$ cat config.mk
export PLATFORM = asap7
export DESIGN_NAME = exe_wb_stage
export DESIGN_NICKNAME = d
export VERILOG_FILES = /design/src/rtl/exe_wb_stage.sv
export SDC_FILE = /design/constraint.sdc
export NUM_CORES = 1
export LEC_CHECK = 0
export BUFFER_PORTS_ARGS = -buffer_cell BUFx3_ASAP7_75t_R
export CAP_MARGIN = 20
export CELL_PAD_IN_SITES_DETAIL_PLACEMENT = 1
export CELL_PAD_IN_SITES_GLOBAL_PLACEMENT = 1
export CORE_ASPECT_RATIO = 1.5
export CORE_MARGIN = 1
export CORE_UTILIZATION = 38
export CORNER = BC
export DETAILED_ROUTE_END_ITERATION = 8
export GPL_ROUTABILITY_DRIVEN = 0
export PLACE_DENSITY = 0.95
export SYNTH_ARGS = -nofsm -noshare
export SYNTH_HDL_FRONTEND = slang
export SYNTH_SLANG_ARGS = --single-unit
$ cat constraint.sdc
# times in ps, capacitances in fF
create_clock -name clk -period 380 [get_ports clk]
set_input_delay 95 -clock clk [delete_from_list [all_inputs] [get_ports clk]]
set_output_delay 95 -clock clk [all_outputs]
set_load 5 [all_outputs]
$ cat src/rtl/exe_wb_stage.sv
// EXE/WB pipeline register, RAW hazard resolution for ID and saturating perf counters.
// EXE_WB_FORWARD_EN selects operand forwarding; otherwise hazards raise a stall.
module exe_wb_hit_lane #(
  parameter int ASIZE = 5
) (
  input  logic             ex_commit,
  input  logic [ASIZE-1:0] ex_waddr,
  input  logic             wb_wen,
  input  logic [ASIZE-1:0] wb_waddr,
  input  logic [ASIZE-1:0] id_raddr,
  output logic             hit_e,
  output logic             hit_w
);
  // ex_commit and wb_wen already exclude r0, so r0 can never match
  assign hit_e = ex_commit & (id_raddr == ex_waddr);
  assign hit_w = wb_wen    & (id_raddr == wb_waddr);
endmodule

module exe_wb_stage #(
  parameter int DSIZE = 32,
  parameter int ASIZE = 5,
  parameter int CNT_W = 32
) (
  input  logic             clk,
  input  logic             rst,
  input  logic             ex_valid,
  input  logic             ex_wen,
  input  logic [ASIZE-1:0] ex_waddr,
  input  logic [DSIZE-1:0] ex_result,
  input  logic             id_valid,
  input  logic [ASIZE-1:0] id_raddr1,
  input  logic [ASIZE-1:0] id_raddr2,
  input  logic [DSIZE-1:0] id_rdata1,
  input  logic [DSIZE-1:0] id_rdata2,
  output logic             wb_wen,
  output logic [ASIZE-1:0] wb_waddr,
  output logic [DSIZE-1:0] wb_wdata,
  output logic [DSIZE-1:0] fwd_rdata1,
  output logic [DSIZE-1:0] fwd_rdata2,
  output logic             stall,
  output logic [CNT_W-1:0] retire_count,
  output logic [CNT_W-1:0] stall_count
);
  localparam int NUM_SRC = 2;

  logic                            ex_commit;
  logic [NUM_SRC-1:0][ASIZE-1:0]   id_raddr;
  logic [NUM_SRC-1:0][DSIZE-1:0]   id_rdata;
  logic [NUM_SRC-1:0][DSIZE-1:0]   fwd_rdata;
  logic [NUM_SRC-1:0]              hit_e;
  logic [NUM_SRC-1:0]              hit_w;

  assign ex_commit = ex_valid & ex_wen & (ex_waddr != '0);
  assign id_raddr  = {id_raddr2, id_raddr1};
  assign id_rdata  = {id_rdata2, id_rdata1};

  generate
    for (genvar s = 0; s < NUM_SRC; s++) begin : g_src
      exe_wb_hit_lane #(.ASIZE(ASIZE)) u_hit (
        .ex_commit (ex_commit),
        .ex_waddr  (ex_waddr),
        .wb_wen    (wb_wen),
        .wb_waddr  (wb_waddr),
        .id_raddr  (id_raddr[s]),
        .hit_e     (hit_e[s]),
        .hit_w     (hit_w[s])
      );
`ifdef EXE_WB_FORWARD_EN
      // EXE is the younger producer, so it beats WB
      assign fwd_rdata[s] = hit_e[s] ? ex_result :
                            hit_w[s] ? wb_wdata  : id_rdata[s];
`else
      assign fwd_rdata[s] = id_rdata[s];
`endif
    end
  endgenerate

  assign fwd_rdata1 = fwd_rdata[0];
  assign fwd_rdata2 = fwd_rdata[1];

`ifdef EXE_WB_FORWARD_EN
  assign stall = 1'b0;
`else
  assign stall = id_valid & (|hit_e | |hit_w);
`endif

  always_ff @(posedge clk) begin
    if (!rst) begin
      wb_wen   <= 1'b0;
      wb_waddr <= '0;
      wb_wdata <= '0;
    end else begin
      wb_wen   <= ex_commit;
      wb_waddr <= ex_waddr;
      wb_wdata <= ex_result;
    end
  end

  always_ff @(posedge clk) begin
    if (!rst) begin
      retire_count <= '0;
      stall_count  <= '0;
    end else begin
      if (ex_valid && (retire_count != '1)) retire_count <= retire_count + CNT_W'(1);
      if (stall && (stall_count != '1))     stall_count  <= stall_count + CNT_W'(1);
    end
  end
endmodule

Yosys cells after proc, flatten, opt, wreduce, memory -nomap -nowiden
Index checks and enable logic that the tools add are counted.
{"block": "totals", "register_bits": 102, "latchBits": 0, "ramBits": 0, "mem_bits_ro": 0, "word_cells": 26, "memories": 0}
{"block": "op_classes", "n_addsub": 2, "mul": 0, "div_mod_pow": 0, "order_cmp": 0, "eq_ne": 6, "shift": 0, "n_mux": 0, "n_bitwise": 8, "reduce_logical": 5}
{"cell": "32-bit by 1-bit adder with 32-bit output (second input constant)", "n": 2}
{"cell": "32-bit != test (second input constant)", "n": 2}
{"cell": "5-bit == test", "n": 4}
{"cell": "1-bit AND", "n": 7}
{"cell": "5-bit nonzero test", "n": 1}
{"cell": "2-bit OR reduction", "n": 2}
{"cell": "1-bit logical AND", "n": 2}
{"cell": "1-bit OR", "n": 1}

Depth between registers and ports, before layout
Gate-level depths: netlist of the first run.
{"block": "depth", "word_depth": 7, "mapped_depth": 9, "mapped_depth_nobuf": 6}

Cells and area by module
A second synthesis of the first run with hierarchy kept.
{"block": "hier_totals", "cells_unflattened": 599, "hier_area_um2": 73.483}
{"mod": "exe_wb_stage", "n_inst": 1, "cells_each": 571, "area_each_um2": 69.226}
{"mod": "exe_wb_hit_lane", "n_inst": 2, "cells_each": 14, "area_each_um2": 2.129}

Worst setup path before layout of the first run
OpenSTA, ideal clock, no wires.
{"block": "synth_path", "kind": "input port to output port", "startpoint": "input id_raddr1[0]", "endpoint": "output stall", "t_arrival_ps": 232.1, "t_required_ps": 285.0, "slack_ps": 52.9, "cell_stages": 5, "cell_sequence": "XNOR2x2 -> OR5x1 -> AO21x1 -> NAND2x1 -> BUFx2"}
{"block": "synth_via", "elab_chain_cells": 5, "elab_cells_between_ends": 8, "classes_between": "2 x eq/ne; 4 x bitwise; 2 x reduce/logical"}
{"item": "from (decl)", "line_no": "31", "source": "input logic [ASIZE-1:0] id_raddr1,"}
{"item": "5-bit == test (on tied branches)", "line_no": "15, 16"}
{"item": "1-bit AND (on tied branches)", "line_no": "15, 16"}
{"item": "2-bit OR reduction", "line_no": "84", "source": "assign stall = id_valid & (|hit_e | |hit_w);"}
{"item": "1-bit OR (*)", "line_no": "84"}
{"item": "1-bit AND (*)", "line_no": "84"}
{"item": "to (decl)", "line_no": "40", "source": "output logic stall,"}
Every way passes the cells marked *; elsewhere a longest branch is shown, timed or not.

Worst setup path in the final report of the first run
{"block": "layout_path", "startpoint": "input id_raddr1[1]", "endpoint": "output stall"}
The elaborated chain is that of the path after synthesis.

==> results of run 1 <==
==> sequential cells by signal, indices dropped and copies added, names as in the netlist <==
register,cells
wb_waddr,5
stall_count,32
wb_wen,1
wb_wdata,32
retire_count,32
==> metrics by stage <==
step | util | cells
3_5_place_dp | 0.442 | 798
2_1_floorplan | - | 602
6_report | 0.453 | 814
5_1_grt | 0.453 | 814
4_1_cts | 0.453 | 814
3_3_place_gp | 0.442 | 798
==> kinds of logic after synthesis <==
group                  Yosys count  synth area share
XOR/XNOR                        27            0.0584
flip-flops                     102             0.398
AND/OR/NAND/NOR                185             0.238
buffers and inverters          197             0.153
AO/OA/AOI/OAI                   91             0.153
==> path summary, 6_finish.rpt <==
path,from,depth (start not counted),slack (ps),to
max,id_raddr1[1],6,60,stall
min reg2reg,retire_count[31],1,41,retire_count[31]
min,retire_count[31],1,41,retire_count[31]
max reg2reg,stall_count[25],7,80,stall_count[1]
==> cell usage in the layout (no fill, tap or decap) <==
cell and n:
OR2x4 2, OR4x1 14, BUFx4 9, NOR3x1 5, OAI21x1 31, AND2x2 45, BUFx3 159, AOI21x1 9
AOI211x1 8, AND5x1 4, AO31x2 4, AND4x1 8, INVx5 1, OR3x1 30, INVx6 1, NOR2x1 7
OR2x2 10, OR3x2 2, OR3x4 2, BUFx12 3, NAND2x1 13, CKINVDCx5p33 1, OA211x2 17, AO32x1 1
OA31x2 3, XNOR2x2 25, AND3x1 24, OR5x1 11, OR2x6 1, INVx3 1, DFFHQNx1 102, INVx1 108
OR4x2 6, AO21x1 13, OA21x2 5, AND3x2 1, XNOR2x1 2
==> Yosys cell counts, types with 3 or more instances <==
library cell / n
INVx1: 108
DFFHQNx1: 102
BUFx2: 82
AND2x2: 45
OAI21x1: 31
OR3x1: 30
XNOR2x2: 25
AND3x1: 24
OA211x2: 17
OR4x1: 14
AO21x1: 13
NAND2x1: 13
OR5x1: 11
OR2x2: 10
AOI21x1: 9
AND4x1: 8
AOI211x1: 8
NOR2x1: 7
OR4x2: 6
NOR3x1: 5
OA21x2: 5
AND5x1: 4
AO31x2: 4
BUFx3: 3
OA31x2: 3
==> final cells by class <==
| class | count | share of cell area |
|---|---|---|
| Clock buffer | 12 | 0.0184 |
| Clock inverter | 4 | 0.00697 |
| Inverter | 108 | 0.0538 |
| Multi-Input combinational cell | 303 | 0.382 |
| Sequential cell | 102 | 0.339 |
| Tap cell | 126 | 0.0418 |
| Timing Repair Buffer | 159 | 0.158 |
==> metal layers <==
layer / part of all wire / vias to the layer above / GRT usage
M7: 0 / - / 0
M6: 0.0012 / 0 / 0.00224
M5: 0.051 / 20 / 0.0294
M4: 0.093 / 172 / 0.0346
M3: 0.51 / 276 / 0.166
M2: 0.35 / 2666 / 0.145
M1: - / 2061 / -
==> power by group through the flow <==
stage | Combinational (mW) | Sequential (mW) | Clock (mW)
2_1_floorplan | 0.0904 | 0.427 | 0
3_3_place_gp | 0.0873 | 0.428 | 0
3_5_place_dp | 0.0887 | 0.428 | 0
4_1_cts | 0.0888 | 0.412 | 0.271
5_1_grt | 0.0913 | 0.413 | 0.283
6_report | 0.0878 | 0.412 | 0.266
==> critical path: stages <==
cell and delay (ps):
BUFx3 11, XNOR2x2 24, OR5x1 32, AO21x1 23
NAND2x1 17, BUFx3 21
==> results.cfg, run 1 <==
[layout]
fillCellCount = 1261
area_growth_syn_to_layout_pct = 17.5
seqCellArea_um2 = 29.7
antenna_cells = 0
nNetsFinal = 799
stdcell_area_um2 = 87.8
drive_gt1_frac = 0.433
multiInputGateArea_um2 = 33.5

[routing]
dr_wl_m3_um = 829
route.m4.wl_um = 152
drt_iter0_markers = 76
wl_m2_um = 568
post_drt_via_cell_ratio = 6.38
vias = 5195
wire_per_inst_um = 2.01
postRouteAntennaNets = 0
totalWireLength_um = 1640
first_pass_iters = 2
post-route-drc-count = 0

[setup_path]
critPathCaptureType = output pin
critPathKind = input pin to output pin
start_kind = input pin
critPathMaxFanout = 3
worstPathArrival_ps = 225
cp.required_ps = 285

[pwr]
clock_power_share = 0.347
power_density_nw_per_um2 = 8720
sw_frac_of_total = 0.252
seqPwrFrac = 0.538
p_int_uw = 573
power_uw = 766
netSwitchingPower_uw = 193
comb_power_share = 0.115
ir_drop_mv = 3.12
p_leak_nw = 56.9

[yosys]
yosys_warnings = 1
avgSynthCellArea_um2 = 0.124
syn_inst = 602
ys_seq_elements = 102
synth_top_area_frac = 0.398
ys_async_sr_fraction = 0
synth_flop_cell = DFFHQNx1
synth_area_um2 = 74.7
synth_area_leaders = DFFHQNx1, BUFx2, INVx1
synth_seq_area_share = 0.398
yosys.area.top_type = DFFHQNx1
synth.distinct_cells = 35
syn_nets = 718

[global_routing]
grt_max_degree = 36
grtUsageTotal = 0.0772
grt_overflow = 0
grt_first_pass_wirelength_um = 2560
grt_pass1_vias = 5174

[cts]
post_cts_resized = 0
h-tree-depth = 3
cts_root_buf = BUFx4
insertion_delay_ps = 51
cts_sinks = 102
cts_buffers = 9
clockBufferDepth = 2
postCtsHoldBufs = 0
path_clk_slew_ps = 23
cts_tree = built
cts_setup_buffers = 0

[place]
dp_hpwl_um = 1290
preCtsSetupSlack_ps = 49.9
placed_area_um2 = 85.6
io_buffers = 154

[sta]
fin_ws_ps = 59.7
timing.fmax_ghz = 3.12
fin_crit_ps = 320
post-route-period-util = 0.843
hold_ws_ps = 41.2
setup_viol = 0
hold_viol_final = 0
finClkSkew_ps = 4.14
tns_ps = 0
slew_viol_final = 0
tightest_slew_ps = 86.6
relSlewSlack = 0.729
rsz0062_at_grt = false

[floorplanning]
core-area_um2 = 194
die_w_um = 13.4
num_rows = 63
start_util = 0.385
die_y_um = 19.2
ios = 283
die_area_um2 = 258

[run]
drv_cap = 0

[min_path]
hold_class = register to register

[run_status]
status = finished clean
(Power assumes the default switching activity.)
==> run 2, diff against run 1 <==
--- a/config.mk
+++ b/config.mk
@@ -5,6 +5,7 @@
 export SDC_FILE = /design/constraint.sdc
 export NUM_CORES = 1
 export LEC_CHECK = 0
+export ABC_AREA = 1
 export BUFFER_PORTS_ARGS = -buffer_cell BUFx3_ASAP7_75t_R
 export CAP_MARGIN = 20
 export CELL_PAD_IN_SITES_DETAIL_PLACEMENT = 1
@@ -15,7 +16,7 @@
 export CORNER = BC
 export DETAILED_ROUTE_END_ITERATION = 8
 export GPL_ROUTABILITY_DRIVEN = 0
-export PLACE_DENSITY = 0.95
+export PLACE_DENSITY = 0.94
 export SYNTH_ARGS = -nofsm -noshare
 export SYNTH_HDL_FRONTEND = slang
 export SYNTH_SLANG_ARGS = --single-unit
==> constraint.sdc (replaced) <==
# times in ps, capacitances in fF
create_clock -name clk -period 295 [get_ports clk]
set_input_delay 73.75 -clock clk [delete_from_list [all_inputs] [get_ports clk]]
set_output_delay 73.75 -clock clk [all_outputs]
set_load 5 [all_outputs]
==> run 2 against run 1 <==
- synthesized cell count grew 34%
- total power up 37%
- critical path type is now register to output pin
- final cell count grew 28%
- non-clock buffer count rose by 8
==> results.cfg, run 2 <==
[setup_path]
critPathCaptureType = output pin
worstPathArrival_ps = 202
crit_chain = XOR2x2, NAND2x1, NOR3x1, OAI21x1, AOI21x1, BUFx3
cp.required_ps = 221
critPathKind = register to output pin
start_kind = register
slowest_delay_ps = 52
critPathMaxFanout = 4
slowest_stage = DFFHQNx1

[yosys]
synth_simple_gate_area_share = 0.318
synth_area_leaders = DFFHQNx1, NOR2x1, NAND2x1
synth.distinct_cells = 25
synth_area_um2 = 94.1
synth_most_common_cell = INVx1
synthTopCellsByCount = INVx1, NOR2x1, DFFHQNx1, NAND2x1, BUFx2
synth_seq_area_share = 0.316
avgSynthCellArea_um2 = 0.117
synth_flop_cell = DFFHQNx1
yosys_warnings = 1
synth_top_area_frac = 0.316
ys_async_sr_fraction = 0
synthAdderAreaFrac = 0
ys_seq_elements = 102
synth_compound_area_frac = 0.142
yosys.area.top_type = DFFHQNx1
synth_comb_area_leader = simple AND/OR/NAND/NOR gates
syn_inst = 805
syn_nets = 921
synth_xor_area_frac = 0.0920

[cts]
cts_buffers = 9
cts_root_buf = BUFx4
path_clk_slew_ps = 26
postCtsHoldBufs = 0
h-tree-depth = 3
cts_tree = built
insertion_delay_ps = 54
cts_sinks = 102
cts_setup_buffers = 0
post_cts_resized = 0
clockBufferDepth = 2

[pwr]
p_leak_nw = 70.0
power_density_nw_per_um2 = 9660
ir_drop_mv = 3.16

[floorplanning]
die_w_um = 14.8
core-area_um2 = 245
num_rows = 71
ios = 283
die_area_um2 = 316
die_y_um = 21.3
start_util = 0.384

[run_status]
status = finished clean

[global_routing]
grtUsageTotal = 0.0805
grt_pass1_vias = 6623
grt_max_degree = 38
grt_overflow = 0
grt_first_pass_wirelength_um = 3260

[routing]
dr_wl_m3_um = 1140
route.m4.wl_um = 132
postRouteAntennaNets = 0
wire_per_inst_um = 1.95
wl_m2_um = 635
totalWireLength_um = 2030
post-route-drc-count = 0
drt_iter0_markers = 83
first_pass_iters = 4
vias = 6324
post_drt_via_cell_ratio = 6.06

[sta]
finClkSkew_ps = 5.14
slew_viol_final = 0
hold_viol_final = 0
tightest_slew_ps = 85.3
relSlewSlack = 0.733
tns_ps = 0
post-route-period-util = 0.936
timing.fmax_ghz = 3.62
fin_crit_ps = 276
setup_viol = 0
rsz0062_at_grt = false

[layout]
top_regs = retire_count (32), stall_count (32), wb_wdata (32)
area_growth_syn_to_layout_pct = 15.7
drive_gt1_frac = 0.356
layout_commonest_cell = BUFx3
antenna_cells = 0
layout_common_cells = BUFx3, INVx1, NOR2x1
fin_util = 0.444
fillCellCount = 1605
nNetsFinal = 1013

[min_path]
hold_class = input pin to register

[run]
drv_cap = 0

[place]
dp_hpwl_um = 1680
io_buffers = 154
## run 2: cell types whose count changed in the layout (fill, tap and decap cells not counted), sizes merged, moves of 13 or more
cell and delta:
OR4 -14, XNOR2 -20, OAI21 +14, OR2 -13, OA211 -17, OR3 -33, XOR2 +47, AND2 +14
NAND2 +80, INV +25, NOR2 +103, AOI21 +47
## run 2: final cells by class
type	count	area (um^2)	area share
inverter	131	5.83	0.0536
timing repair buffer	167	14.9	0.137
sequential	102	29.7	0.273
multi-input combinational	486	52.0	0.477
clock buffer	10	1.36	0.0125
tap	142	4.14	0.0380
clock inverter	6	0.904	0.00830
## run 2: power breakdown
part | switching, mW | internal [mW] | total (mW)
clock | 0.216 | 0.140 | 0.356
combinational | 0.0833 | 0.0763 | 0.160
sequential | 0.00754 | 0.528 | 0.535
## run 2: final timing paths
path                    startpoint               end  slack, ps  depth (start not counted)
setup / recovery       wb_waddr[4]             stall         19                          6
hold / removal       ex_result[13]      wb_wdata[13]         28                          2
setup reg to reg   retire_count[0]   retire_count[0]         27                         10
hold reg to reg   retire_count[25]  retire_count[25]         41                          1
## run 2: critical path: cells and delay by family (launching register included)
| kind | cells | cell delay (ps) |
|---|---|---|
| buf+inv | 1 | 18 |
| simple gates | 2 | 28 |
| flops | 1 | 52 |
| xor+xnor | 1 | 28 |
| compound gates | 2 | 22 |
## run 2: metal layers
layer	share of wire	track usage
M7	0	0
M6	0	0.000198
M5	0.061	0.0338
M4	0.065	0.0272
M3	0.56	0.190
M2	0.31	0.137
## run 2: cell families (layout without fill, tap and decap cells)
group / count (synthesis) / count (layout)
and+or+nand+nor: 314 / 314
buffers and inverters: 217 / 314
AOI/OAI and AO/OA: 118 / 118
DFF: 102 / 102
xor gates and xnor gates: 54 / 54
## run 2: metrics by stage
step                instances  setup slack (ps)  power, mW  hold slack (ps)  area, um^2
floorplan                 805              40.4      0.710             37.1        94.1
global placement         1028              31.8      0.715             40.3         107
detailed placement       1028              28.7      0.717             41.0         107
CTS                      1044              15.2       1.06             26.2         109
global route             1044              8.70       1.08             24.0         109
finish                   1044              18.9       1.05             28.5         109
==> run 3, diff against run 2 <==
--- a/config.mk
+++ b/config.mk
@@ -12,11 +12,12 @@
 export CELL_PAD_IN_SITES_GLOBAL_PLACEMENT = 1
 export CORE_ASPECT_RATIO = 1.5
 export CORE_MARGIN = 1
-export CORE_UTILIZATION = 38
+export CORE_UTILIZATION = 30
 export CORNER = BC
+export CTS_CLUSTER_SIZE = 24
 export DETAILED_ROUTE_END_ITERATION = 8
 export GPL_ROUTABILITY_DRIVEN = 0
-export PLACE_DENSITY = 0.94
+export PLACE_DENSITY = 0.79
 export SYNTH_ARGS = -nofsm -noshare
 export SYNTH_HDL_FRONTEND = slang
 export SYNTH_SLANG_ARGS = --single-unit
==> run 3 against run 2 <==
- clock skew down 0.79 ps
- clock-buffer cell count is 1 lower
- core utilization decreased by 8.9 points
- design area increased by 1.5%
- non-clock buffer count grew 1
- wire length is 1.1% lower
- clock power grew 10%
- sequential share of layout area shrank 0.39 points
- largest cell class unchanged
==> results.cfg, run 3 (synthesized netlist as in run 2, its figures left out) <==
[run]
drv_cap = 0

[place]
io_buffers = 154
dp_hpwl_um = 1640
placed_area_um2 = 107

[layout]
antenna_cells = 0
drive_gt1_frac = 0.357
stdcell_area_um2 = 110
area_growth_syn_to_layout_pct = 17.4
top_regs = retire_count (32), stall_count (32), wb_wdata (32)
layout_commonest_cell = BUFx3
fillCellCount = 1857
nNetsFinal = 1014
layout_common_cells = BUFx3, INVx1, NOR2x1

[global_routing]
grtUsageTotal = 0.0650
grt_max_degree = 34
grt_first_pass_wirelength_um = 3190
grt_overflow = 0
grt_pass1_vias = 6572

[floorplanning]
die_w_um = 16.5
start_util = 0.302
num_rows = 80
core-area_um2 = 311
die_y_um = 23.7
die_area_um2 = 390
ios = 283

[sta]
fin_crit_ps = 280
finClkSkew_ps = 4.35
slew_viol_final = 0
tns_ps = 0
rsz0062_at_grt = false
post-route-period-util = 0.949
timing.fmax_ghz = 3.57
hold_viol_final = 0
setup_viol = 0
relSlewSlack = 0.726
tightest_slew_ps = 87.7

[setup_path]
slowest_stage = DFFHQNx1
critPathMaxFanout = 5
critPathCaptureType = output pin
crit_chain = XNOR2x2, NOR2x1, INVx1, NOR2x1, OAI21x1, AOI21x1, BUFx3
cp.required_ps = 221
critPathKind = register to output pin
cp_common_cell = NOR2x1
slowest_delay_ps = 47
worstPathArrival_ps = 206
start_kind = register

[routing]
dr_wl_m3_um = 1070
post-route-drc-count = 0
vias = 6286
totalWireLength_um = 2010
wl_m2_um = 679
wire_per_inst_um = 1.89
route.m4.wl_um = 137
post_drt_via_cell_ratio = 5.91
drt_iter0_markers = 101
first_pass_iters = 4
postRouteAntennaNets = 0

[cts]
postCtsHoldBufs = 0
h-tree-depth = 3
cts_root_buf = BUFx8
cts_setup_buffers = 0
insertion_delay_ps = 46
post_cts_resized = 0
path_clk_slew_ps = 18
cts_tree = built
cts_sinks = 102
clockBufferDepth = 2
cts_buffers = 9

[run_status]
status = finished clean

[pwr]
ir_drop_mv = 2.90
power_density_nw_per_um2 = 9860
p_leak_nw = 70.2

[min_path]
hold_class = input pin to register
[run 3: power by group]
part | internal [mW] | switching (mW) | total [mW]
Sequential | 0.529 | 0.00745 | 0.537
Combinational | 0.0762 | 0.0833 | 0.159
Clock | 0.164 | 0.229 | 0.393
[run 3: final cells by class]
class / count / area (um^2) / area share
flip-flops and latches: 102 / 29.7 / 0.269
clock inverters: 7 / 1.84 / 0.0166
inverters: 131 / 5.83 / 0.0528
well taps: 160 / 4.67 / 0.0422
repair buffers: 168 / 14.8 / 0.134
clock buffers: 9 / 1.57 / 0.0143
multi-input cells: 486 / 52.0 / 0.471
[run 3: through the flow]
step / std cells / power, mW / worst slack [ps] / util / hold slack [ps]
3_3_place_gp: 1047 / 0.716 / 17.7 / 0.344 / 40.4
3_5_place_dp: 1047 / 0.717 / 17.5 / 0.344 / 41.7
5_1_grt: 1063 / 1.12 / 1.74 / 0.355 / 32.5
4_1_cts: 1063 / 1.10 / 9.08 / 0.355 / 34.4
6_report: 1063 / 1.09 / 14.9 / 0.355 / 37.2
2_1_floorplan: 805 / 0.710 / 40.4 / - / 37.1
[run 3: worst paths after layout]
kind,slack [ps],from,endpoint,cells past startpoint
setup / recovery,15,wb_waddr[3],stall,7
hold / removal,37,ex_result[24],wb_wdata[24],2
setup reg to reg,23,retire_count[0],retire_count[28],11
hold reg to reg,41,retire_count[25],retire_count[25],1
[run 3: per-layer routing]
metal,track usage,part of all wire,vias up
M1,-,-,2567
M2,0.117,0.34,3260
M3,0.146,0.53,279
M4,0.0242,0.068,174
M5,0.0282,0.058,2
M6,0.000490,0.00050,4
M7,0,0,-
[run 3: critical path: cells and delay by family (launching register included)]
family | cells | cell delay, ps
buffers and inverters | 2 | 32
AND/OR/NAND/NOR | 2 | 21
AO/OA/AOI/OAI | 2 | 30
flip-flops | 1 | 47
XOR/XNOR | 1 | 29
